$ cat src/rtl/ooo_pkg.sv
// Shared out-of-order core definitions: default widths and the CDB broadcast
// record used by the CDB arbiter, the issuer and the ROB.
package ooo_pkg;

    localparam int FU_COUNT_DFLT = 8;
    localparam int DATA_W_DFLT   = 8;
    localparam int TAG_W_DFLT    = 4;
    localparam int ROB_W_DFLT    = 8;

    typedef struct packed {
        logic                     valid;
        logic [TAG_W_DFLT-1:0]    tag;
        logic [DATA_W_DFLT-1:0]   val;
        logic [ROB_W_DFLT-1:0]    robid;
    } cdb_t;

endpackage

$ cat src/rtl/rr_arbiter.sv
// Combinational round-robin arbiter: grants the first requester found when
// searching upward from ptr, wrapping at N.
module rr_arbiter #(
    parameter  int N     = 8,
    localparam int IDX_W = (N > 1) ? $clog2(N) : 1
) (
    input  logic [N-1:0]     req,
    input  logic [IDX_W-1:0] ptr,
    output logic [N-1:0]     grant,
    output logic [IDX_W-1:0] grant_idx
);

    always_comb begin
        logic [IDX_W-1:0] w_idx;
        grant     = '0;
        grant_idx = '0;
        w_idx     = '0;
        for (int k = 0; k < N; k++) begin
            w_idx = IDX_W'((int'(ptr) + k) % N);
            if (grant == '0 && req[w_idx]) begin
                grant[w_idx] = 1'b1;
                grant_idx    = w_idx;
            end
        end
    end

endmodule

$ cat src/rtl/cdb_arbiter.sv
// Common data bus arbiter: one holding slot per functional unit, drained onto
// the CDB one result per cycle in round-robin order.
module cdb_arbiter
    import ooo_pkg::*;
#(
    parameter int FU_COUNT = FU_COUNT_DFLT,
    parameter int DATA_W   = DATA_W_DFLT,
    parameter int TAG_W    = TAG_W_DFLT,
    parameter int ROB_W    = ROB_W_DFLT
) (
    input  logic                             clk,
    input  logic                             rst,
    input  logic                             flush,
    input  logic [FU_COUNT-1:0]              fu_valid,
    input  logic [FU_COUNT-1:0][DATA_W-1:0]  fu_val,
    input  logic [FU_COUNT-1:0][TAG_W-1:0]   fu_tag,
    input  logic [FU_COUNT-1:0][ROB_W-1:0]   fu_robid,
    output logic [FU_COUNT-1:0]              fus_busy,
    output logic                             cdbtransmit,
    output logic [TAG_W-1:0]                 cdbid,
    output logic [DATA_W-1:0]                cdbval,
    output logic [ROB_W-1:0]                 cdbrobid,
    output logic                             overflow
);

    localparam int RR_W = (FU_COUNT > 1) ? $clog2(FU_COUNT) : 1;

    logic [FU_COUNT-1:0]             r_holdValid;
    logic [FU_COUNT-1:0][DATA_W-1:0] r_holdVal;
    logic [FU_COUNT-1:0][TAG_W-1:0]  r_holdTag;
    logic [FU_COUNT-1:0][ROB_W-1:0]  r_holdRob;
    logic [RR_W-1:0]                 r_rr;
    logic                            r_cdbTransmit;
    logic [TAG_W-1:0]                r_cdbId;
    logic [DATA_W-1:0]               r_cdbVal;
    logic [ROB_W-1:0]                r_cdbRob;
    logic                            r_overflow;

    logic [FU_COUNT-1:0]             w_grantRaw;
    logic [FU_COUNT-1:0]             w_grant;
    logic [FU_COUNT-1:0]             w_busy;
    logic [FU_COUNT-1:0]             w_capture;
    logic [FU_COUNT-1:0]             w_violation;
    logic [RR_W-1:0]                 w_grantIdx;
    logic                            w_anyGrant;

    rr_arbiter #(.N(FU_COUNT)) u_rrArbiter (
        .req       (r_holdValid),
        .ptr       (r_rr),
        .grant     (w_grantRaw),
        .grant_idx (w_grantIdx)
    );

    // A slot granted this cycle is free to accept a new result on the same edge.
    always_comb begin
        w_grant     = flush ? '0 : w_grantRaw;
        w_anyGrant  = |w_grant;
        w_busy      = r_holdValid & ~w_grant;
        w_capture   = fu_valid & ~w_busy & {FU_COUNT{~flush}};
        w_violation = fu_valid & w_busy;
    end

    always_ff @(posedge clk or negedge rst) begin
        if (!rst) begin
            r_holdValid <= '0;
            r_holdVal   <= '0;
            r_holdTag   <= '0;
            r_holdRob   <= '0;
        end else begin
            for (int i = 0; i < FU_COUNT; i++) begin
                if (flush) begin
                    r_holdValid[i] <= 1'b0;
                end else if (w_capture[i]) begin
                    r_holdValid[i] <= 1'b1;
                    r_holdVal[i]   <= fu_val[i];
                    r_holdTag[i]   <= fu_tag[i];
                    r_holdRob[i]   <= fu_robid[i];
                end else if (w_grant[i]) begin
                    r_holdValid[i] <= 1'b0;
                end
            end
        end
    end

    // Data fields keep their last broadcast when the bus goes idle.
    always_ff @(posedge clk or negedge rst) begin
        if (!rst) begin
            r_cdbTransmit <= 1'b0;
            r_cdbId       <= '0;
            r_cdbVal      <= '0;
            r_cdbRob      <= '0;
            r_rr          <= '0;
        end else begin
            r_cdbTransmit <= w_anyGrant;
            if (w_anyGrant) begin
                r_cdbId  <= r_holdTag[w_grantIdx];
                r_cdbVal <= r_holdVal[w_grantIdx];
                r_cdbRob <= r_holdRob[w_grantIdx];
                r_rr     <= (w_grantIdx == RR_W'(FU_COUNT - 1)) ? '0 : w_grantIdx + 1'b1;
            end
        end
    end

    always_ff @(posedge clk or negedge rst) begin
        if (!rst) begin
            r_overflow <= 1'b0;
        end else if (|w_violation) begin
            r_overflow <= 1'b1;
        end
    end

    assign fus_busy    = w_busy;
    assign cdbtransmit = r_cdbTransmit;
    assign cdbid       = r_cdbId;
    assign cdbval      = r_cdbVal;
    assign cdbrobid    = r_cdbRob;
    assign overflow    = r_overflow;

endmodule

$ cat config.mk
export PLATFORM = ihp-sg13g2
export DESIGN_NAME = cdb_arbiter
export DESIGN_NICKNAME = d
export VERILOG_FILES = /design/src/rtl/ooo_pkg.sv /design/src/rtl/rr_arbiter.sv /design/src/rtl/cdb_arbiter.sv
export SDC_FILE = /design/constraint.sdc
export NUM_CORES = 1
export LEC_CHECK = 0
export ABC_AREA = 1
export BUFFER_PORTS_ARGS = -buffer_cell sg13g2_buf_4
export CORE_MARGIN = 22
export CORE_UTILIZATION = 40
export CTS_BUF_LIST = sg13g2_buf_4 sg13g2_buf_8 sg13g2_buf_16
export DETAILED_ROUTE_END_ITERATION = 8
export GPL_ROUTABILITY_DRIVEN = 0
export PLACE_DENSITY = 0.65
export RECOVER_POWER = 100
export SYNTH_ARGS = -nofsm -noshare
export SYNTH_HDL_FRONTEND = slang
export SYNTH_HIERARCHICAL = 1
export SYNTH_SLANG_ARGS = --single-unit
export TNS_END_PERCENT = 30
$ cat constraint.sdc
create_clock -name clk -period 4.4 [get_ports clk]
set_input_delay 0.44 -clock clk [delete_from_list [all_inputs] [get_ports clk]]
set_output_delay 0.44 -clock clk [all_outputs]
set_load 0.01 [all_outputs]
; ---- Word-level counts from Yosys, hierarchy flattened
; Index checks and enable logic that the tools add are counted.
[totals]
register_bits = 193
latchBits = 0
ramBits = 0
mem_bits_ro = 0
input_bits = 171
output_inout_bits = 30
n_memories = 0
[op_classes]
add_sub_neg = 8
mul = 0
div_mod_pow = 0
n_lt_le_gt_ge = 17
eq_ne = 1
shifts = 0
mux = 80
bitwise_logic = 14
n_reduce_logical = 40
[op_table]
columns = operator, n
row1 = $mux 8, 11
row2 = $logic_not 8->1, 7
row3 = $or 8x8->8, 7
row4 = $bmux 8 s3, 2
row5 = $mux 1, 40
row6 = $lt 3x4->1 const B, 9
row7 = $and 8x8->8, 4
row8 = $mux 3, 9
row9 = $bmux 1 s3, 8
row10 = $demux 1 s3, 8
row11 = $ge 3x1->1 const B, 8
row12 = $reduce_bool 3->1, 8
row13 = $not 8->8, 2
row14 = $reduce_and 2->1, 8
row15 = $reduce_or 8->1, 2
row16 = $logic_and 1x1->1, 15
row17 = $add 3x3->3 const B, 4
row18 = $bmux 4 s3, 1
row19 = $add 3x1->3 const B, 2
row20 = $add 3x2->3 const B, 2
row21 = $mux 4, 1
row22 = $eq 3x3->1 const B, 1
row23 = $not 1->1, 1

; ---- Logic depth before layout (Yosys ltp)
; Gate-level depths: netlist of the first run.
[logic_depth]
depth_word = 34
depth_mapped = 48
depth_no_buf = 44

; ---- By module
; Netlist of the first run, hierarchy kept.
[modules_own_cells]
columns = module, n_inst, cells_each, area_per_inst_um2, seq_area_each_um2
row1 = cdb_arbiter, 1, 972, 17284.0, 9454.8
row2 = rr_arbiter, 1, 345, 2982.9, 0.0

; ---- Least setup slack after synthesis of the first run
; Ideal clock, no wire load.
[synth_timing]
path_kind = reg2reg
start = register r_rr[1]
end = register r_cdbId[1], in the netlist cdbid[1]
setup_ns = 0.119
arrival_ns = 3.548
path_slack_ns = 0.732
path_stages_with_launch = 44
n_path_buf = 4
cell_sequence = dfrbpq_1 buf_8 nand2_1 xnor2_1 nand3_1 nand2_2 nand3_1 nand2_2 nor2_2 nand2_2 nor2_2 a21oi_2 inv_2 nor2_1 nand2_2 nor2_2 nand2_1 nand2_2 [8 not listed] a21oi_1 nand2_1 inv_1 nand2_2 nor2_2 a21oi_2 nand2_1 nor3_1 nand2_2 o21ai_1 buf_8 buf_8 buf_4 a21oi_1 o21ai_1 nand3_1 nand2_1 nand2_1
[synth_via]
elab_chain_cells = 28
[synth_rtl]
columns = item, line
row1 = start: declaration, cdb_arbiter.sv:32  ; logic [RR_W-1:0] r_rr;
row2 = start signal: assignment, cdb_arbiter.sv:99  ; r_rr <= (w_grantIdx == RR_W'(FU_COUNT - 1)) ? '0 : w_grantIdx + 1'b1;
row3 = "parallel branches: the longest is 25 deep, another holds $lt 3x4->1", n/a
row4 = $mux 3 (*), rr_arbiter.sv:20  ; if (grant == '0 && req[w_idx]) begin
row5 = named net w_grantIdx[0], cdb_arbiter.sv:44  ; logic [RR_W-1:0] w_grantIdx;
row6 = $bmux 4 s3 (*), cdb_arbiter.sv:96  ; r_cdbId <= r_holdTag[w_grantIdx];
row7 = $mux 4 (implied by the code) (*), cdb_arbiter.sv:96
row8 = end signal: assignment, cdb_arbiter.sv:96
row9 = end: declaration, cdb_arbiter.sv:34  ; logic [TAG_W-1:0] r_cdbId;
; Mark *: on every way through the listed nets, which the timed path passes. The select of a mux whose other input is x is not followed.
; A chain may end at the register's enable or synchronous reset.

; ---- Worst setup path after layout of the first run
[layout_timing]
start = register r_rr[0]
end = output fus_busy[0]
[layout_via]
elab_chain_cells = 29
[layout_rtl]
columns = item, line
row1 = "parallel branches: the longest is 25 deep, another holds $lt 3x4->1", n/a
row2 = $mux 8 (*), rr_arbiter.sv:20
row3 = named net w_grantRaw[0], cdb_arbiter.sv:39  ; logic [FU_COUNT-1:0] w_grantRaw;
row4 = $mux 8 (*), cdb_arbiter.sv:56  ; w_grant = flush ? '0 : w_grantRaw;
row5 = $not 8->8 (*), cdb_arbiter.sv:58  ; w_busy = r_holdValid & ~w_grant;
row6 = $and 8x8->8 (*), cdb_arbiter.sv:58
row7 = end: declaration, cdb_arbiter.sv:18  ; output logic [FU_COUNT-1:0] fus_busy,
; Marked as above.

==> impl_metrics.yaml, run 1 <==
finish:
  final_nets: 2016
  final_cell_mix: "buf_1, buf_4, nand2_1, dfrbpq_1, nand3_1"
  syn2layout_area_growth_pct: 34.8
  drive_gt1_frac: 0.282
  final_common_cell: "buf_1"
  diodes: 0
  fillers: 2686
synthesis:
  synth_compound_area_frac: 0.0774
  mappedNetlistNets: 1488
  synth_comb_area_leader: "simple AND/OR/NAND/NOR gates"
  synth-main-ff-cell: "dfrbpq_1"
  synth_seq_area_share: 0.467
  synth-simple-area-share: 0.261
  synthCells: 1317
  synth_area_per_cell_sq_um: 15.4
  synthesis.area_sq_um: 20300
  synthXorXnorAreaFrac: 0.00358
  synthMuxAreaShare: 0.0877
  yosysUniqueCellTypes: 31
  ys_warn_count: 4
  ys_ff_latch: 193
timing:
  clock.fmax_mhz: 210
  fin_crit_ns: 4.77
  slew_headroom: 0.883
  worst_slew_pin_slew_ns: 0.293
  setup_viol: 151
  slew_viol_final: 0
  hold_viol: 0
  drv_fanout: 1
  period_share: 1.08
  setup_ws_ns: -0.372
  grt_setup_unrepaired: "yes"
  fin_skew_ns: 0.00684
grt:
  grt_pass1_wl_um: 80800
  grt_max_degree: 17
  antenna_found_initial: 0
  overflow: 0
  track_usage: 0.0985
  first_global_vias: 10800
critical_path:
  path_buf_inv: 9
  required_ns: 3.96
  crit_family: "simple AND/OR/NAND/NOR gates"
  critPathSlowestCell: "dfrbpq_2"
  critical_path.max_stage_delay_ns: 0.23
  cp-start-kind: "register"
  cp_max_fo: 7
  r2r-start: "r_rr[0]$_DFFE_PN0P_"
  crit_cells: 43
  worstSetupPathType: "reg2out"
  critPathLaunch: "r_rr[0]$_DFFE_PN0P_"
  cp.arrival_ns: 4.33
  end_kind: "output port"
  cp_common_cell: "nand2_2"
  worst_r2r_path_depth: 51
clocking:
  cts_made_buffers: 49
  clkSinkCount: 193
  cts_htree_levels: 5
  cts_tree: "built"
  holdBufCountCts: 0
  cts-root-buf: "buf_8"
  insertion_delay_ns: 0.37
  path_clk_slew_ns: 0.03
  cts_buffer_depth: 3
floorplanning:
  start_util: 0.405
  core_sq_um: 50100
  rows: 59
  pin_count: 201
  dieHeight_um: 269
  die_w_um: 269
  dieArea_sq_um: 72400
  tap_cells: 0
placed_design:
  dp_slack_ns: -0.194
  port_buffers: 200
  dpl.hpwl_um: 43600
drt:
  vias: 11000
  finalWirelength_um: 56600
  drtIter0Drc: 658
  drt-pass1-iter-count: 4
  ant_nets: 0
  via_per_inst: 5.98
  avgRoutedWirePerCell_um: 30.7
  post-route-drc-count: 0
hold_path:
  min_from: "fu_val[3]"
  hold_depth: 3
  min_path_type: "in2reg"
outcome:
  violations: "max-fanout violations, negative setup slack"
  status: "complete, but fails checks"
run:
  max_cap_violations: 0
-- tightest hold or removal path, stage by stage --
cell     delay, ns
buf_4         0.06
nor2_1        0.05
a21oi_1       0.03
-- synthesized netlist by cell type, types with 2 or more instances --
library cell / instances / area [sq um]
nand3_1: 131 / 1190
and2_1: 3 / 27.2
inv_4: 3 / 32.7
dfrbpq_1: 193 / 9450
a21oi_1: 123 / 1120
mux2_1: 98 / 1780
nor3_2: 3 / 49.0
inv_1: 129 / 702
nand4_1: 3 / 32.7
nand2_2: 28 / 305
nor2_1: 152 / 1100
nand2_1: 235 / 1710
buf_16: 6 / 272
nor2b_2: 5 / 63.5
nor2b_1: 13 / 118
xnor2_1: 4 / 58.1
nor2_2: 22 / 240
a21oi_2: 7 / 102
buf_8: 21 / 495
nor3_1: 25 / 227
nand2b_1: 25 / 227
buf_2: 17 / 154
buf_4: 24 / 348
inv_2: 4 / 29.0
a21o_1: 2 / 25.4
o21ai_1: 36 / 327
-- through the flow --
stage	instances	area (sq um)	utilization	setup TNS, ns	hold WS (ns)
4_1_cts	1794	26300	0.524	0	0.204
3_3_place_gp	1632	23700	0.474	0	0.282
5_1_grt	1844	27300	0.545	-56.75	0.204
3_5_place_dp	1633	23700	0.474	-4.51	0.285
2_1_floorplan	1317	20300	-	0	0.267
6_report	1844	27300	0.545	-16.58	0.243
-- flip-flops by register name (all words and copies together) (netlist names) --
name,cells
r_holdValid,8
cdbval,8
r_holdVal,64
r_holdRob,64
r_holdTag,32
cdbtransmit,1
r_rr,3
cdbrobid,8
cdbid,4
overflow,1
-- cell families (layout without fill, tap and decap cells) --
logic type,Yosys count,count (layout)
xor gates and xnor gates,5,5
and+or+nand+nor,646,646
AOI/OAI and AO/OA,168,168
DFF,193,193
buffers and inverters,207,734
muxes,98,98
-- worst paths after layout --
| path | end | slack [ns] |
|---|---|---|
| worst max-delay path | fus_busy[0] | -0.37 |
| worst min-delay path | r_holdVal[3]$_DFFE_PN0P_ | 0.24 |
| worst max register to register | r_rr[1]$_DFFE_PN0P_ | -0.33 |
| worst min register to register | r_holdRob[34]$_DFFE_PN0P_ | 0.29 |
| max in group asynchronous | r_holdTag[28]$_DFFE_PN0P_ | 2.72 |
| min in group asynchronous | r_holdTag[22]$_DFFE_PN0P_ | 0.39 |
-- layer usage --
metal | wire length (um) | vias to the layer above | track usage
Metal3 | 25200 | 458 | 0.161
Metal1 | - | 5478 | -
Metal5 | 79 | - | 0
Metal4 | 3210 | 10 | 0.00263
Metal2 | 28100 | 5081 | 0.239
-- area by class of cell --
class	count	area, sq um	share of cell area
clock buffer	49	1500	0.0550
sequential	193	9460	0.346
multi-input combinational	917	9110	0.333
inverter	138	844	0.0309
timing repair buffer	546	6400	0.234
clock inverter	1	5.44	0.000199
-- what timing repair did --
action / 4_1_cts / 5_1_grt
hold endpoints to repair: 0 / 0
setup buffers: 111 / 71
setup endpoints to repair: 90 / 199
gates resized for setup: 49 / 155
pin swaps: 32 / 69
Power of run 1 is left out: the tool's default activity adds up to more than one toggle a clock period on the data nets, which glitch-free logic cannot reach.
==> run 2, diff against run 1 <==
PLACE_DENSITY = 0.66   (was 0.65)
SETUP_SLACK_MARGIN = 0.02   (was unset)
SKIP_CTS_REPAIR_TIMING = 1   (was unset)
SYNTH_HIERARCHICAL = unset   (was 1)
==> impl_metrics.yaml, run 2 <==
outcome:
  status: "complete, but fails checks"
  violations: "max-fanout violations, negative setup slack"
finish:
  syn2layout_area_growth_pct: 29.3
  diodes: 0
  final_common_cell: "nand2_1"
  reg_top3: "r_holdRob: 64 flops, r_holdVal: 64 flops, r_holdTag: 32 flops"
  register_area_sq_um: 9460
  fin_cells: 1846
  multi_input_area_sq_um: 8790
  drive_gt1_frac: 0.229
  final_nets: 2018
  final_cell_mix: "nand2_1, nor2_1, buf_1, dfrbpq_1, buf_4"
  fillers: 2845
critical_path:
  critical_path.max_stage_delay_ns: 0.26
  r2r-start: "r_rr[0]$_DFFE_PN0P_"
  cp.arrival_ns: 4.08
  worst_r2r_path_depth: 41
  end_kind: "output port"
  required_ns: 3.96
  worstSetupPathType: "reg2out"
  timing.rr.end: "cdbrobid[3]$_DFFE_PN0P_"
  cp_common_cell: "nand2_2"
  reg2reg_slack_ns: 0.09
  cp-start-kind: "register"
  cp_max_fo: 8
  critPathLaunch: "r_rr[0]$_DFFE_PN0P_"
  crit_path_end: "fus_busy[0]"
  critPathSlowestCell: "dfrbpq_2"
grt:
  first_global_vias: 10600
  antenna_found_initial: 0
  track_usage: 0.0900
  grt_pass1_wl_um: 73700
  grt_max_degree: 17
  overflow: 0
floorplanning:
  dieHeight_um: 267
  rows: 58
  dieArea_sq_um: 71200
  die_w_um: 267
  pin_count: 201
  core_sq_um: 48800
  start_util: 0.407
  tap_cells: 0
clocking:
  cts_htree_levels: 5
  cts-root-buf: "buf_8"
  clkSinkCount: 193
  cts_made_buffers: 49
  insertion_delay_ns: 0.39
  cts_buffer_depth: 3
  cts_tree: "built"
  path_clk_slew_ns: 0.03
timing:
  setup_ws_ns: -0.118
  slew_viol_final: 0
  hold_viol: 0
  fin_crit_ns: 4.52
  grt_setup_unrepaired: "yes"
  period_share: 1.03
  clock.fmax_mhz: 221
  setup_viol: 8
  drv_fanout: 1
  fin_skew_ns: 0.0413
  slew_headroom: 0.884
  worst_slew_pin_slew_ns: 0.291
synthesis:
  ys_warn_count: 1
  yosysMostFrequentCell: "nand2_1"
  ys_top_cells_by_area: "dfrbpq_1, nand2_1, nor2_1"
  synth_comb_area_leader: "simple AND/OR/NAND/NOR gates"
  synth_commonest_cells: "nand2_1, nor2_1, dfrbpq_1, inv_1, a21oi_1"
  synth_compound_area_frac: 0.113
  mappedNetlistNets: 1606
  synth-simple-area-share: 0.276
  synthesis.area_sq_um: 19900
  synthXorXnorAreaFrac: 0.00365
  yosysUniqueCellTypes: 31
  synthMuxAreaShare: 0.0384
  synth_top_area_share: 0.476
  synth_seq_area_share: 0.476
  synth_area_per_cell_sq_um: 13.8
  ys_ff_latch: 193
  synth_top_area_cell: "dfrbpq_1"
  synthCells: 1435
  synth-main-ff-cell: "dfrbpq_1"
hold_path:
  min_path_type: "in2reg"
drt:
  drt-pass1-iter-count: 4
  ant_nets: 0
  vias: 10600
  finalWirelength_um: 50300
  avgRoutedWirePerCell_um: 27.3
  post-route-drc-count: 0
  via_per_inst: 5.73
  drtIter0Drc: 554
placed_design:
  dp_slack_ns: 0.0129
  dpl.cell_count: 1720
  port_buffers: 200
  dpl.hpwl_um: 41300
run:
  max_cap_violations: 0
-- run 2: changes by cell type in the layout (fill, tap and decap cells not counted), sizes merged, moves of 2 or more --
cell    change
a21oi      +38
nor2       +81
nand2b     -15
nor3       -19
nand3      -31
buf       -104
a221oi      +2
nand2      +37
nor2b       -9
mux2       -56
inv        +42
a21o        -2
o21ai      +38
-- run 2: final cells by class --
cell class                 count  share of cell area
clock buffer                  49              0.0586
clock inverter                 1            0.000212
inverter                     180              0.0393
multi-input combinational    981               0.342
sequential                   193               0.368
timing repair buffer         442               0.192
-- run 2: worst min path at each step --
stage                                            to                 startpoint  cells after the start  slack, ns
after floorplan           r_holdRob[56]$_DFFE_PN0P_  r_holdRob[56]$_DFFE_PN0P_                      2       0.27
after global placement    r_holdVal[61]$_DFFE_PN0P_  r_holdVal[61]$_DFFE_PN0P_                      2       0.28
after detailed placement  r_holdVal[56]$_DFFE_PN0P_  r_holdVal[56]$_DFFE_PN0P_                      2       0.28
after CTS                 r_holdRob[45]$_DFFE_PN0P_               fu_robid[45]                      3       0.19
after global routing      r_holdVal[33]$_DFFE_PN0P_                 fu_val[33]                      3       0.10
final                     r_holdRob[45]$_DFFE_PN0P_               fu_robid[45]                      3       0.22
-- run 2: worst max-delay path, delay by kind of cell (launching register included) --
kind            cells  cell delay, ns
simple gates       29            2.59
buf+inv             5            0.52
flops               1            0.26
compound gates      2            0.20
xor+xnor            1            0.11
-- run 2: through the flow --
step | TNS, ns | cell area (sq um) | hold WS (ns) | util
final | -0.640 | 25700 | 0.222 | 0.526
after global routing | -17.22 | 25700 | 0.100 | 0.526
after CTS | -1.62 | 24800 | 0.191 | 0.508
after detailed placement | 0 | 23300 | 0.282 | 0.477
after global placement | 0 | 23300 | 0.279 | 0.477
after floorplan | 0 | 19900 | 0.268 | -
-- run 2: layer usage --
layer	track usage	vias up	wire [um]
Metal1	-	5510	-
Metal2	0.214	4785	25200
Metal3	0.150	283	22900
Metal4	0.00283	0	2200
Metal5	0	-	0
-- run 2: kinds of logic (layout without fill, tap and decap cells) --
| group | count (synthesis) | after routing |
|---|---|---|
| flops | 193 | 193 |
| mux | 42 | 42 |
| simple gates | 690 | 690 |
| buf+inv | 261 | 672 |
| xor+xnor | 5 | 5 |
| compound gates | 244 | 244 |
Power of run 2 is left out for the same reason.
==> run 3, diff against run 2 <==
PLACE_DENSITY = 0.65   (was 0.66)
SYNTH_HIERARCHICAL = 1   (was unset)
==> impl_metrics.yaml, run 3 (same netlist as run 1, synthesis figures left out) <==
critical_path:
  r2r-start: "r_rr[0]$_DFFE_PN0P_"
  cp_max_fo: 8
  cp_common_cell: "nand2_2"
  required_ns: 3.96
  end_kind: "output port"
  critPathLaunch: "r_rr[0]$_DFFE_PN0P_"
  cp.arrival_ns: 4.22
  worstSetupPathType: "reg2out"
  critical_path.max_stage_delay_ns: 0.23
  cp-start-kind: "register"
  critPathSlowestCell: "dfrbpq_2"
drt:
  via_per_inst: 5.96
  drt-pass1-iter-count: 5
  post-route-drc-count: 0
  avgRoutedWirePerCell_um: 30.9
  vias: 10500
  drtIter0Drc: 593
  finalWirelength_um: 54400
  ant_nets: 0
clocking:
  path_clk_slew_ns: 0.03
  cts_htree_levels: 5
  insertion_delay_ns: 0.37
  clkSinkCount: 193
  cts_made_buffers: 49
  cts-root-buf: "buf_8"
  cts_buffer_depth: 3
  cts_tree: "built"
hold_path:
  min_from: "fu_val[11]"
  min_path_type: "in2reg"
grt:
  grt_max_degree: 17
  grt_pass1_wl_um: 77400
  track_usage: 0.0947
  antenna_found_initial: 0
  first_global_vias: 10400
  overflow: 0
timing:
  setup_viol: 20
  fin_skew_ns: 0.00671
  hold_viol: 0
  grt_setup_unrepaired: "yes"
  clock.fmax_mhz: 215
  drv_fanout: 1
  slew_viol_final: 0
  fin_crit_ns: 4.66
  setup_ws_ns: -0.260
  period_share: 1.06
  slew_headroom: 0.892
  worst_slew_pin_slew_ns: 0.270
finish:
  reg_top3: "r_holdRob: 64 flops, r_holdVal: 64 flops, r_holdTag: 32 flops"
  final_common_cell: "buf_4"
  fin_cells: 1759
  syn2layout_area_growth_pct: 31.7
  fillers: 2777
  final_nets: 1931
  final_util: 0.533
  final_cell_mix: "buf_4, nand2_1, dfrbpq_1, buf_1, nand3_1"
  diodes: 0
  drive_gt1_frac: 0.294
placed_design:
  dpl.hpwl_um: 43600
  port_buffers: 200
  dpl.cell_count: 1633
floorplanning:
  core_sq_um: 50100
  tap_cells: 0
  dieArea_sq_um: 72400
  start_util: 0.405
  die_w_um: 269
  rows: 59
  dieHeight_um: 269
  pin_count: 201
outcome:
  status: "complete, but fails checks"
  violations: "max-fanout violations, negative setup slack"
run:
  max_cap_violations: 0
[run 3: cell count changes in the layout (fill, tap and decap cells not counted), sizes merged, moves of 31 or more]
cell,change
nand3,+31
mux2,+56
inv,-42
o21ai,-38
a21oi,-38
nor2,-81
nand2,-37
[run 3: through the flow]
step                instance area (sq um)  setup slack (ns)  hold slack (ns)  setup TNS, ns
floorplan                           20300             0.732            0.267              0
global placement                    23700            0.0299            0.282              0
detailed placement                  23700            -0.194            0.285          -4.51
CTS                                 25200            -0.413            0.204          -7.61
global route                        26700            -0.560            0.198         -38.82
finish                              26700            -0.260            0.232          -2.05
[run 3: area by class of cell]
| class | instances | area, sq um | area share |
|---|---|---|---|
| multi-input combinational | 917 | 9110 | 0.341 |
| sequential | 193 | 9460 | 0.354 |
| timing repair buffer | 461 | 5780 | 0.216 |
| clock inverter | 1 | 5.44 | 0.000204 |
| clock buffer | 49 | 1500 | 0.0564 |
| inverter | 138 | 835 | 0.0313 |
[run 3: path summary, 6_finish.rpt]
kind,depth (start not counted),end,slack (ns)
worst max-delay path,38,fus_busy[2],-0.26
worst min-delay path,3,r_holdVal[11]$_DFFE_PN0P_,0.23
worst max register to register,44,cdbrobid[7]$_DFFE_PN0P_,-0.05
worst min register to register,2,r_holdTag[23]$_DFFE_PN0P_,0.29
max in group asynchronous,6,r_holdTag[28]$_DFFE_PN0P_,2.71
min in group asynchronous,1,r_holdRob[40]$_DFFE_PN0P_,0.39
[run 3: routing by layer]
metal / GRT usage / wire [um]
Metal2: 0.226 / 27400
Metal3: 0.159 / 24700
Metal4: 0.000777 / 2230
Metal5: 0 / 22
[run 3: worst max-delay path: cells and delay by family (launching register included)]
family / cells / cell delay (ns)
compound gates: 5 / 0.54
xor+xnor: 1 / 0.13
buf+inv: 7 / 0.73
flops: 1 / 0.23
simple gates: 25 / 2.22
Power of run 3 is left out for the same reason.
